## config.mk

```make
export PLATFORM = ihp-sg13g2
export DESIGN_NAME = tx_frame_arbiter
export DESIGN_NICKNAME = d
export VERILOG_FILES = /design/src/rtl/net_pkg.sv /design/src/rtl/tx_frame_arbiter_rr.sv /design/src/rtl/tx_frame_arbiter.sv
export SDC_FILE = /design/constraint.sdc
export NUM_CORES = 1
export LEC_CHECK = 0
export BUFFER_PORTS_ARGS = -buffer_cell sg13g2_buf_2
export CORE_MARGIN = 22
export CORE_UTILIZATION = 43
export CTS_BUF_LIST = sg13g2_buf_16
export CTS_CLUSTER_DIAMETER = 80
export DETAILED_ROUTE_END_ITERATION = 8
export MAX_ROUTING_LAYER = Metal4
export PLACE_DENSITY = 0.85
export SYNTH_ARGS = -nofsm -noshare
export SYNTH_HDL_FRONTEND = slang
export SYNTH_HIERARCHICAL = 1
export SYNTH_SLANG_ARGS = --single-unit
```

## constraint.sdc

```tcl
create_clock -name logic_clk -period 1 [get_ports logic_clk]
set_input_delay 0.25 -clock logic_clk [delete_from_list [all_inputs] [get_ports logic_clk]]
set_output_delay 0.25 -clock logic_clk [all_outputs]
set_load 0.02 [all_outputs]
```

## src/rtl/net_pkg.sv

```systemverilog
// Shared network-path definitions: TX requester indices, TX arbiter states and
// the RX splitter's ethertype/protocol constants.
package net_pkg;

  localparam int unsigned ARP_IDX  = 0;
  localparam int unsigned ICMP_IDX = 1;
  localparam int unsigned UDP_IDX  = 2;

  localparam logic [15:0] ETH_TYPE_ARP  = 16'h0806;
  localparam logic [15:0] ETH_TYPE_IPV4 = 16'h0800;
  localparam logic [7:0]  IP_PROTO_ICMP = 8'd1;
  localparam logic [7:0]  IP_PROTO_UDP  = 8'd17;

  typedef enum logic [1:0] {
    IDLE = 2'd0,
    XFER = 2'd1,
    GAP  = 2'd2
  } arb_state_e;

  // One-hot grant to requester index
  function automatic logic [1:0] gnt_to_idx(input logic [2:0] gnt);
    return gnt[2] ? 2'd2 : (gnt[1] ? 2'd1 : 2'd0);
  endfunction

  // Round-robin successor of a requester index, wrapping 2 -> 0
  function automatic logic [1:0] next_ptr(input logic [1:0] idx);
    return (idx == 2'd2) ? 2'd0 : 2'(idx + 2'd1);
  endfunction

endpackage

```

## src/rtl/tx_frame_arbiter_rr.sv

```systemverilog
// rr_arbiter3: combinational 3-way round-robin pick, first request at or after
// the pointer; a pointer of 3 behaves as 0.
module rr_arbiter3 (
  input  logic [2:0] i_req,
  input  logic [1:0] i_ptr,
  output logic [2:0] o_gnt
);

  always_comb begin
    o_gnt = 3'b000;
    case (i_ptr)
      2'd1: begin
        if      (i_req[1]) o_gnt = 3'b010;
        else if (i_req[2]) o_gnt = 3'b100;
        else if (i_req[0]) o_gnt = 3'b001;
      end
      2'd2: begin
        if      (i_req[2]) o_gnt = 3'b100;
        else if (i_req[0]) o_gnt = 3'b001;
        else if (i_req[1]) o_gnt = 3'b010;
      end
      default: begin
        if      (i_req[0]) o_gnt = 3'b001;
        else if (i_req[1]) o_gnt = 3'b010;
        else if (i_req[2]) o_gnt = 3'b100;
      end
    endcase
  end

endmodule

```

## src/rtl/tx_frame_arbiter.sv

```systemverilog
// Frame-atomic round-robin merge of ARP/ICMP/UDP TX streams onto one net stream,
// with a programmable inter-frame gap. Define TX_ARP_PRIORITY_EN for strict ARP priority.
module tx_frame_arbiter
  import net_pkg::*;
#(
  parameter int unsigned IFG_CYCLES = 12,
  parameter int unsigned GNT_W      = 3
) (
  input  logic             logic_clk,
  input  logic             logic_rst,
  input  logic [7:0]       arp_tdata_in,
  input  logic             arp_tvalid_in,
  output logic             arp_tready_out,
  input  logic             arp_tlast_in,
  input  logic [7:0]       icmp_tdata_in,
  input  logic             icmp_tvalid_in,
  output logic             icmp_tready_out,
  input  logic             icmp_tlast_in,
  input  logic [7:0]       udp_tdata_in,
  input  logic             udp_tvalid_in,
  output logic             udp_tready_out,
  input  logic             udp_tlast_in,
  output logic [7:0]       net_tdata_out,
  output logic             net_tvalid_out,
  input  logic             net_tready_in,
  output logic             net_tlast_out,
  output logic [GNT_W-1:0] grant_out,
  output logic             busy_out
);

  localparam int unsigned     CNT_W    = (IFG_CYCLES > 0) ? $clog2(IFG_CYCLES + 1) : 1;
  localparam logic [CNT_W-1:0] CNT_LAST = CNT_W'(IFG_CYCLES - 1);

  arb_state_e       r_state, w_state_nxt;
  logic [GNT_W-1:0] r_grant, w_grant_nxt;
  logic [1:0]       r_ptr, w_ptr_nxt;
  logic [CNT_W-1:0] r_gap_cnt, w_gap_cnt_nxt;
  logic [2:0]       w_req, w_rr_req, w_rr_gnt, w_pick;
  logic             w_ptr_adv;
  logic             w_beat;

  assign w_req = {udp_tvalid_in, icmp_tvalid_in, arp_tvalid_in};

`ifdef TX_ARP_PRIORITY_EN
  // ARP pre-empts the decision; ICMP/UDP share the pointer, which ARP never moves
  assign w_rr_req  = {w_req[UDP_IDX], w_req[ICMP_IDX], 1'b0};
  assign w_pick    = w_req[ARP_IDX] ? 3'b001 : w_rr_gnt;
  assign w_ptr_adv = ~r_grant[ARP_IDX];
`else
  assign w_rr_req  = w_req;
  assign w_pick    = w_rr_gnt;
  assign w_ptr_adv = 1'b1;
`endif

  rr_arbiter3 u_rr (
    .i_req (w_rr_req),
    .i_ptr (r_ptr),
    .o_gnt (w_rr_gnt)
  );

  assign grant_out = r_grant;
  assign busy_out  = (r_state != IDLE);

  // Next-state and zero-latency pass-through of the granted source
  always_comb begin
    w_state_nxt     = r_state;
    w_grant_nxt     = r_grant;
    w_ptr_nxt       = r_ptr;
    w_gap_cnt_nxt   = r_gap_cnt;
    w_beat          = 1'b0;
    net_tdata_out   = 8'h00;
    net_tvalid_out  = 1'b0;
    net_tlast_out   = 1'b0;
    arp_tready_out  = 1'b0;
    icmp_tready_out = 1'b0;
    udp_tready_out  = 1'b0;

    unique case (r_state)
      IDLE: begin
        if (|w_req) begin
          w_grant_nxt = GNT_W'(w_pick);
          w_state_nxt = XFER;
        end
      end
      XFER: begin
        if (r_grant[ARP_IDX]) begin
          net_tdata_out  = arp_tdata_in;
          net_tvalid_out = arp_tvalid_in;
          net_tlast_out  = arp_tlast_in;
          arp_tready_out = net_tready_in;
        end else if (r_grant[ICMP_IDX]) begin
          net_tdata_out   = icmp_tdata_in;
          net_tvalid_out  = icmp_tvalid_in;
          net_tlast_out   = icmp_tlast_in;
          icmp_tready_out = net_tready_in;
        end else if (r_grant[UDP_IDX]) begin
          net_tdata_out  = udp_tdata_in;
          net_tvalid_out = udp_tvalid_in;
          net_tlast_out  = udp_tlast_in;
          udp_tready_out = net_tready_in;
        end
        w_beat = net_tvalid_out & net_tready_in;
        if (w_beat && net_tlast_out) begin
          w_grant_nxt   = '0;
          w_gap_cnt_nxt = '0;
          if (w_ptr_adv) w_ptr_nxt = next_ptr(gnt_to_idx(r_grant[2:0]));
          w_state_nxt   = (IFG_CYCLES == 0) ? IDLE : GAP;
        end
      end
      GAP: begin
        if (r_gap_cnt == CNT_LAST) begin
          w_gap_cnt_nxt = '0;
          w_state_nxt   = IDLE;
        end else begin
          w_gap_cnt_nxt = r_gap_cnt + CNT_W'(1);
        end
      end
      default: w_state_nxt = IDLE;
    endcase
  end

  always_ff @(posedge logic_clk or posedge logic_rst) begin
    if (logic_rst) begin
      r_state   <= IDLE;
      r_grant   <= '0;
      r_ptr     <= 2'd0;
      r_gap_cnt <= '0;
    end else begin
      r_state   <= w_state_nxt;
      r_grant   <= w_grant_nxt;
      r_ptr     <= w_ptr_nxt;
      r_gap_cnt <= w_gap_cnt_nxt;
    end
  end

endmodule

```

==> results.py, run 1 <==
metrics = {
    "status": {
        "outcome": "finished, violations left",
        "violations": "setup timing",
    },
    "sta": {
        "fin_worst_skew_ps": 0.144,
        "period_share_pct": 111,
        "slew_headroom_pct": 91.1,
        "finalMaxSlewViolations": 0,
        "rsz0062_at_grt": "yes",
        "setup_viol": 24,
        "worst_slew_pin_slew_ps": 223,
        "fmax_mhz": 901,
        "fanout_violations": 0,
        "period_minus_slack_ps": 1110,
        "hold_viol": 0,
        "fin_hold_ws_ps": 351,
        "fin_ws_ps": -110,
    },
    "drt": {
        "vias": 1275,
        "drc": 0,
        "drt_iter0_drc": 81,
        "ant_nets": 0,
        "via_per_inst": 6.01,
        "routed_wl_um": 5380,
        "wl_per_cell_um": 25.4,
        "drt_first_pass_iters": 4,
    },
    "pwr": {
        "p_per_area_mw_per_mm2": 1280,
        "power_w": 0.00347,
        "ir_drop_v": 0.00735,
        "leakage_nw": 91.5,
    },
    "layout": {
        "drive_above_1_share_pct": 42.9,
        "area_growth_pct": 60.6,
        "utilization_pct": 71.6,
        "antennaDiodeCount": 0,
        "fin_area_mm2": 0.00270,
        "finalNetCount": 246,
    },
    "global_routing": {
        "grt_usage_pct": 8.90,
        "grt_pass1_vias": 1220,
        "antenna_found_initial": 0,
        "grt_max_degree": 9,
        "grt_pass1_wl_um": 8020,
        "gr-total-overflow": 0,
    },
    "critical_path": {
        "crit_type": "reg -> out",
        "cp_max_fo": 4,
        "r2r_cells": 5,
        "required_ps": 750,
        "arrival_ps": 860,
        "start_kind": "register",
        "crit_path_end_kind": "output pin",
    },
    "synthesis": {
        "yosysUniqueCellTypes": 22,
        "synth-seq-cells": 11,
        "avgSynthCellArea_um2": 13.1,
        "syn_nets": 161,
        "yosysSeqAreaShare_pct": 32.0,
        "ys.flop_type": "dfrbpq_1",
        "syn-cell-area_mm2": 0.00168,
        "synthCells": 128,
        "synth_warnings": 4,
    },
    "clock_network": {
        "cts.sinks": 11,
        "hold_buffers": 0,
        "clkTransAtPathRegs_ps": 20,
        "cts_tree": "done",
        "clockRootBuffer": "buf_16",
        "cts_htree_levels": 1,
        "cts_buffers": 3,
        "clk_path_buf_depth": 2,
        "insertion_delay_ps": 120,
    },
    "floorplanning": {
        "fp.coreArea_mm2": 0.00377,
        "start_util_pct": 44.6,
        "rows": 16,
        "die_w_um": 107,
        "die_height_um": 107,
        "ios": 50,
        "dieArea_mm2": 0.0114,
        "nWellTaps": 0,
    },
    "hold_path": {
        "worstHoldPathCells": 1,
        "hp-class": "reg -> reg",
    },
    "placed_design": {
        "gp_congestion": 0.635,
        "placed_area_mm2": 0.00243,
        "dpl.hpwl_um": 4340,
        "io_buffers": 49,
    },
    "run": {
        "max_cap_violations": 0,
    },
}
power breakdown:
part	switching, W	total (W)	internal [W]
Clock	0.000125	0.000564	0.000439
Combinational	0.00105	0.00193	0.000883
Sequential	0.000113	0.000969	0.000856
Total	0.00129	0.00347	0.00218
final cells by class:
class	instances	area (µm²)
inverter	15	87.1
clock inverter	1	5.44
fill	168	1070
timing repair buffer	88	844
clock buffer	3	136
sequential	11	548
multi-input combinational	94	1080
state kept, by name (all words and copies together), names as in the netlist:
signal and flops:
r_state 2, r_ptr 2, r_gap_cnt 4, grant_out 3
worst paths after layout:
kind                               from             end  slack (ps)
max in group asynchronous     logic_rst    grant_out[1]         410
min in group asynchronous     logic_rst    r_gap_cnt[2]         470
setup reg to reg           grant_out[2]        r_ptr[1]        -110
hold / removal                 r_ptr[0]        r_ptr[0]         350
hold reg to reg                r_ptr[0]        r_ptr[0]         350
setup / recovery           grant_out[2]  net_tvalid_out        -110
metal layers:
layer	vias up	track usage, %	wire, µm	part of all wire (%)
Metal1	638	-	-	-
Metal2	577	19.5	3160	59
Metal3	60	7.64	1950	36
Metal4	0	0	268	5.0
Metal5	-	-	0	0
critical path, cell delays in order, from the launching register on:
cell      delay (ps)
dfrbpq_2         180
buf_2            100
nand3b_1         110
buf_1             90
nand2_1           50
and3_1           120
buf_2            100
cell usage in the layout, fill, tap and decap left out, types with 3 or more instances in the layout:
master    netlist  layout
buf_1           4      22
nor2_1         14      13
nor4_2          0       8
nand2_1        12      12
dfrbpq_1       11       6
mux2_1          5       5
buf_16          0       3
buf_4           0       5
inv_1          15      13
buf_2           2      57
dfrbpq_2        0       5
a221oi_1       12      12
nor3_1          5       3
inv_2           0       3
a22oi_1         4       4
nand3b_1        3       3
a21oi_1         7       7
o21ai_1         8       8
nor2b_1         5       3
buf_8           2       4
or2_1           3       3
cells by family (layout without fill, tap and decap cells):
kind of cell	count (synthesis)	in the layout	share of synthesized area (%)
flops	11	11	32.0
simple gates	58	58	31.1
mux	5	5	5.39
buf+inv	23	107	10.5
compound gates	31	31	21.0
Yosys cell counts, types with 2 or more instances:
cell type   n  area, µm²
inv_1      15       81.6
nor2_1     14        102
a221oi_1   12        174
nand2_1    12       87.1
dfrbpq_1   11        539
nor4_1      8       87.1
o21ai_1     8       72.6
a21oi_1     7       63.5
mux2_1      5       90.7
nor2b_1     5       45.4
nor3_1      5       45.4
a22oi_1     4       43.4
buf_1       4       29.0
and2_1      3       27.2
nand3b_1    3       38.1
or2_1       3       27.2
and4_1      2       29.0
buf_2       2       18.1
buf_8       2       47.2
metrics by stage:
stage,TNS (ps),instances,worst slack (ps)
after CTS,-1300,210,-140
after global routing,-2760,212,-167
after floorplan,-265,128,-47.1
final,-1610,212,-110
after detailed placement,-868,202,-100
after global placement,-604,202,-78.6
repair_timing:
item / in CTS / in global routing
gates resized for setup: 13 / 10
endpoints found under the setup margin: 21 / 25
pin swaps: 6 / 8
setup buffers: 4 / 2
Power figures use the tool's default switching activity.
==> inputs of run 2 (changes only) <==
--- a/config.mk
+++ b/config.mk
@@ -5,14 +5,16 @@
 export SDC_FILE = /design/constraint.sdc
 export NUM_CORES = 1
 export LEC_CHECK = 0
+export ABC_AREA = 1
 export BUFFER_PORTS_ARGS = -buffer_cell sg13g2_buf_2
-export CORE_MARGIN = 22
-export CORE_UTILIZATION = 43
+export CELL_PAD_IN_SITES_DETAIL_PLACEMENT = 1
+export CELL_PAD_IN_SITES_GLOBAL_PLACEMENT = 2
+export CORE_UTILIZATION = 23
 export CTS_BUF_LIST = sg13g2_buf_16
 export CTS_CLUSTER_DIAMETER = 80
 export DETAILED_ROUTE_END_ITERATION = 8
 export MAX_ROUTING_LAYER = Metal4
-export PLACE_DENSITY = 0.85
+export PLACE_DENSITY = 0.86
 export SYNTH_ARGS = -nofsm -noshare
 export SYNTH_HDL_FRONTEND = slang
 export SYNTH_HIERARCHICAL = 1
==> run 2 against run 1 <==
The run still ends with setup timing unresolved. Non-clock buffer count did not move. Highest routed layer unchanged. Largest power group unchanged. Count of clock-buffer cells in the layout did not move. Via count shrank 12%. Final area shrank 3.0%. Sequential power fell by 1%. Die area up 23%. Final cell count up 5.2%. Combinational power decreased by 14%. First-iteration DRC count down 17%.
==> results.py, run 2 <==
metrics = {
    "drt": {
        "via_per_inst": 5.06,
        "routed_wl_um": 5020,
        "wl_metal3_um": 2100,
        "metal2Wirelength_um": 2850,
        "ant_nets": 0,
        "drt_iter0_drc": 67,
        "metal4_length_um": 63,
        "vias": 1128,
        "drc": 0,
        "drt_first_pass_iters": 4,
        "wl_per_cell_um": 22.5,
    },
    "synthesis": {
        "syn-cell-area_mm2": 0.00158,
        "synth_top_area_share_pct": 34.1,
        "synth_most_common_cell": "nand2_1",
        "yosysSeqAreaShare_pct": 34.1,
        "synth-seq-cells": 11,
        "ys.flop_type": "dfrbpq_1",
        "synthTopCellsByArea": "dfrbpq_1 34%, nand2_1 17%, a21oi_1 13%, o21ai_1 6.3%, nor2_1 4.6%",
        "syn_nets": 169,
        "avgSynthCellArea_um2": 11.6,
        "yosysUniqueCellTypes": 24,
        "synth_common_cells": "37 x nand2_1, 22 x a21oi_1, 12 x inv_1",
        "synth_warnings": 4,
        "synthCells": 136,
        "yosysTopAreaCell": "dfrbpq_1",
    },
    "placed_design": {
        "io_buffers": 49,
        "gp_congestion": 0.592,
        "placed_area_mm2": 0.00220,
        "dpl.hpwl_um": 4100,
        "dp.cells": 202,
    },
    "layout": {
        "utilization_pct": 40.0,
        "fin_area_mm2": 0.00262,
        "largest_reg_flops": 4,
        "regMostFlops": "r_gap_cnt",
        "final_cell_mix": "53 x buf_2, 30 x nand2_1, 28 x buf_1",
        "antennaDiodeCount": 0,
        "finalNonFillerCells": 223,
        "drive_above_1_share_pct": 41.3,
        "area_growth_pct": 65.7,
        "final_common_cell": "buf_2",
        "finalNetCount": 257,
    },
    "clock_network": {
        "clkTransAtPathRegs_ps": 20,
        "insertion_delay_ps": 120,
        "cts.sinks": 11,
        "cts_tree": "done",
        "clk_path_buf_depth": 2,
        "clockRootBuffer": "buf_16",
        "cts_buffers": 3,
        "hold_buffers": 0,
        "cts_htree_levels": 1,
    },
    "critical_path": {
        "arrival_ps": 820,
        "crit_type": "reg -> out",
        "crit_path_end_kind": "output pin",
        "required_ps": 750,
        "cp_max_fo": 3,
        "start_kind": "register",
    },
    "status": {
        "outcome": "finished, violations left",
        "violations": "setup timing",
    },
    "sta": {
        "tns_ps": -802,
        "hold_viol": 0,
        "fanout_violations": 0,
        "slew_headroom_pct": 92.8,
        "setup_viol": 20,
        "finalMaxSlewViolations": 0,
        "period_share_pct": 107,
        "worst_slew_pin_slew_ps": 182,
        "rsz0062_at_grt": "yes",
        "fin_worst_skew_ps": 0.262,
        "fin_ws_ps": -71.1,
        "fmax_mhz": 934,
        "period_minus_slack_ps": 1070,
    },
    "floorplanning": {
        "ios": 50,
        "die_height_um": 118,
        "fp.coreArea_mm2": 0.00655,
        "dieArea_mm2": 0.0139,
        "die_w_um": 118,
        "start_util_pct": 24.1,
        "rows": 21,
        "nWellTaps": 0,
    },
    "global_routing": {
        "grt_pass1_wl_um": 7620,
        "gr-total-overflow": 0,
        "antenna_found_initial": 0,
        "grt_max_degree": 9,
        "grt_usage_pct": 6.74,
        "grt_pass1_vias": 1209,
    },
    "pwr": {
        "ir_drop_v": 0.00684,
        "p_per_area_mw_per_mm2": 1220,
        "leakage_nw": 238,
        "power_w": 0.00319,
    },
    "hold_path": {
        "hp-class": "reg -> reg",
    },
    "run": {
        "max_cap_violations": 0,
    },
}
[run 2: cell types whose count changed in the layout (fill, tap and decap cells not counted), sizes merged, moves of 4 or more]
cell	change
a21oi	+15
a221oi	-12
mux2	-5
nand2	+27
nand3	+5
nor3	-4
nor4	-6
[run 2: worst max-delay path, stage by stage, from the launching register on]
cell      delay (ps)
dfrbpq_2         200
inv_4             40
nor2_2            90
nand2_2           60
a22oi_1          110
and2_2           140
buf_8             70
[run 2: per-stage QoR]
stage | setup slack [ps] | hold WS [ps]
after CTS | -69.5 | 286
after detailed placement | -52.2 | 278
after global routing | -140 | 319
after global placement | -24.3 | 284
final | -71.1 | 302
after floorplan | 7.83 | 261
[run 2: cells by family (layout without fill, tap and decap cells)]
family	after synthesis	after routing	synth area share [%]
and+or+nand+nor	69	69	35.4
xor gates and xnor gates	3	3	2.75
buffers and inverters	19	106	8.14
AOI/OAI and AO/OA	34	34	19.6
DFF	11	11	34.1
[run 2: final timing paths]
| path | start | end | slack [ps] | cells after the start |
|---|---|---|---|---|
| max | grant_out[2] | net_tlast_out | -70 | 6 |
| max in group asynchronous | logic_rst | r_state[0] | 410 | 3 |
| min reg2reg | r_gap_cnt[1] | r_gap_cnt[1] | 300 | 2 |
| min | r_gap_cnt[1] | r_gap_cnt[1] | 300 | 2 |
| min in group asynchronous | logic_rst | grant_out[2] | 480 | 2 |
| max reg2reg | grant_out[2] | r_gap_cnt[0] | -40 | 9 |
[run 2: final cells by class]
cell class	instances	area, µm²
Timing Repair Buffer	88	840
Clock buffer	3	136
Clock inverter	1	5.44
Inverter	14	92.5
Multi-Input combinational cell	106	1000
Fill cell	519	3930
Sequential cell	11	546
[run 2: repair_timing]
action,in CTS,in global routing
gates resized for setup,22,10
pin swaps,4,5
setup buffers,11,6
endpoints found under the setup margin,16,24
[run 2: report_power, final]
| part | switching (W) | internal, W |
|---|---|---|
| Combinational | 0.000892 | 0.000767 |
| Clock | 0.000134 | 0.000439 |
| Sequential | 0.000116 | 0.000840 |
| Total | 0.00114 | 0.00205 |
[run 2: layer usage]
layer   track usage (%)  vias to the layer above  part of all wire (%)
Metal3             7.58                       12                    42
Metal4                0                        0                   1.3
Metal1                -                      624                     -
Metal5                -                        -                     0
Metal2             12.4                      492                    57
==> inputs of run 3 (changes only) <==
==> constraint.sdc (replaced) <==
create_clock -name logic_clk -period 0.92 [get_ports logic_clk]
set_input_delay 0.23 -clock logic_clk [delete_from_list [all_inputs] [get_ports logic_clk]]
set_output_delay 0.23 -clock logic_clk [all_outputs]
set_load 0.02 [all_outputs]
==> run 3 against run 2 <==
The flow still finishes with violations (setup timing). Final area rose by 3.1%. Clock skew rose by 0.66 ps. First-iteration DRC count decreased by 34%. Critical path depth is 1 higher. Sequential share of layout area down 0.63 points. Critical endpoint is now net_tvalid_out. Highest routed layer unchanged.
==> results.py, run 3 (synthesized netlist as in run 2, its figures left out) <==
metrics = {
    "status": {
        "outcome": "finished, violations left",
        "violations": "setup timing",
    },
    "layout": {
        "regMostFlops": "r_gap_cnt",
        "antennaDiodeCount": 0,
        "finalNetCount": 254,
        "drive_above_1_share_pct": 47.7,
        "utilization_pct": 41.3,
        "area_growth_pct": 70.9,
        "final_common_cell": "buf_2",
        "final_cell_mix": "52 x buf_2, 28 x nand2_1, 21 x buf_1",
        "largest_reg_flops": 4,
    },
    "pwr": {
        "p_per_area_mw_per_mm2": 1350,
        "leakage_nw": 239,
        "power_w": 0.00364,
        "ir_drop_v": 0.0127,
    },
    "sta": {
        "fanout_violations": 0,
        "worst_slew_pin_slew_ps": 142,
        "fin_worst_skew_ps": 0.919,
        "period_share_pct": 112,
        "period_minus_slack_ps": 1030,
        "fmax_mhz": 969,
        "finalMaxSlewViolations": 0,
        "rsz0062_at_grt": "yes",
        "setup_viol": 23,
        "hold_viol": 0,
        "slew_headroom_pct": 94.3,
        "fin_ws_ps": -112,
    },
    "global_routing": {
        "grt_pass1_vias": 1204,
        "grt_usage_pct": 6.77,
        "gr-total-overflow": 0,
        "antenna_found_initial": 0,
        "grt_max_degree": 9,
        "grt_pass1_wl_um": 7780,
    },
    "critical_path": {
        "cp_max_fo": 3,
        "r2r_start": "grant_out[1]",
        "r2r_cells": 8,
        "crit_path_end_kind": "output pin",
        "reg2reg_slack_ps": -70,
        "required_ps": 690,
        "arrival_ps": 800,
        "crit_type": "reg -> out",
        "rr_endpoint": "r_gap_cnt[1]",
        "start_kind": "register",
    },
    "drt": {
        "drt_iter0_drc": 44,
        "via_per_inst": 4.95,
        "routed_wl_um": 4880,
        "ant_nets": 0,
        "drc": 0,
        "vias": 1089,
        "drt_first_pass_iters": 2,
        "wl_per_cell_um": 22.2,
    },
    "clock_network": {
        "insertion_delay_ps": 120,
        "clk_path_buf_depth": 2,
        "cts_buffers": 3,
        "cts_tree": "done",
        "cts_htree_levels": 1,
        "cts.sinks": 11,
        "clockRootBuffer": "buf_16",
        "clkTransAtPathRegs_ps": 20,
    },
    "floorplanning": {
        "dieArea_mm2": 0.0139,
        "fp.coreArea_mm2": 0.00655,
        "nWellTaps": 0,
        "die_w_um": 118,
        "start_util_pct": 24.1,
        "die_height_um": 118,
        "rows": 21,
        "ios": 50,
    },
    "hold_path": {
        "worstHoldPathCells": 2,
        "hp-class": "reg -> reg",
        "hold_path_end": "r_gap_cnt[2]",
        "holdCritStartpoint": "r_gap_cnt[2]",
    },
    "placed_design": {
        "dpl.hpwl_um": 4150,
        "io_buffers": 49,
        "gp_congestion": 0.619,
    },
    "run": {
        "max_cap_violations": 0,
    },
}
## run 3: final cells by class
type | instances | area [µm²]
Timing Repair Buffer | 85 | 880
Fill cell | 515 | 3850
Inverter | 14 | 92.5
Sequential cell | 11 | 546
Clock inverter | 1 | 5.44
Clock buffer | 3 | 136
Multi-Input combinational cell | 106 | 1040
## run 3: where the power goes
part | internal [W] | switching, W
Combinational | 0.000959 | 0.00102
Clock | 0.000477 | 0.000141
Sequential | 0.000913 | 0.000125
Total | 0.00235 | 0.00129
## run 3: layer usage
layer / GRT usage (%) / vias up / part of all wire, % / wire, µm
Metal5: - / - / 0 / 0
Metal4: 0 / 0 / 0.16 / 8
Metal3: 8.64 / 2 / 51 / 2480
Metal2: 11.1 / 468 / 49 / 2390
Metal1: - / 619 / - / -
## run 3: worst max-delay path, cell delays in order, from the launching register on
cell and delay [ps]:
dfrbpq_2 200, buf_2 80, nand3_1 60, nand2_1 60, nand2_2 60, buf_1 80
nor2_2 60, buf_8 80
## run 3: worst max path at each step
stage                  startpoint          endpoint
floorplan            grant_out[2]      r_gap_cnt[0]
global placement    udp_tvalid_in      grant_out[1]
detailed placement  udp_tvalid_in      grant_out[0]
CTS                    r_state[0]   icmp_tready_out
global route           r_state[0]  net_tdata_out[4]
finish               grant_out[2]    net_tvalid_out
## run 3: what timing repair did
item	4_1_cts	5_1_grt
pin swaps	4	2
setup buffers	6	0
hold endpoints to repair	0	0
hold buffers	0	0
gates resized for setup	12	17
endpoints found under the setup margin	25	25
## run 3: through the flow
step / setup slack, ps / std cells / hold WS, ps / TNS [ps] / area [µm²]
2_1_floorplan: -43.7 / 136 / 261 / -331 / 1670
3_3_place_gp: -72.1 / 210 / 276 / -900 / 2360
3_5_place_dp: -113 / 210 / 283 / -1330 / 2360
4_1_cts: -130 / 220 / 290 / -2060 / 2630
5_1_grt: -180 / 220 / 337 / -3580 / 2700
6_report: -112 / 220 / 303 / -1780 / 2700
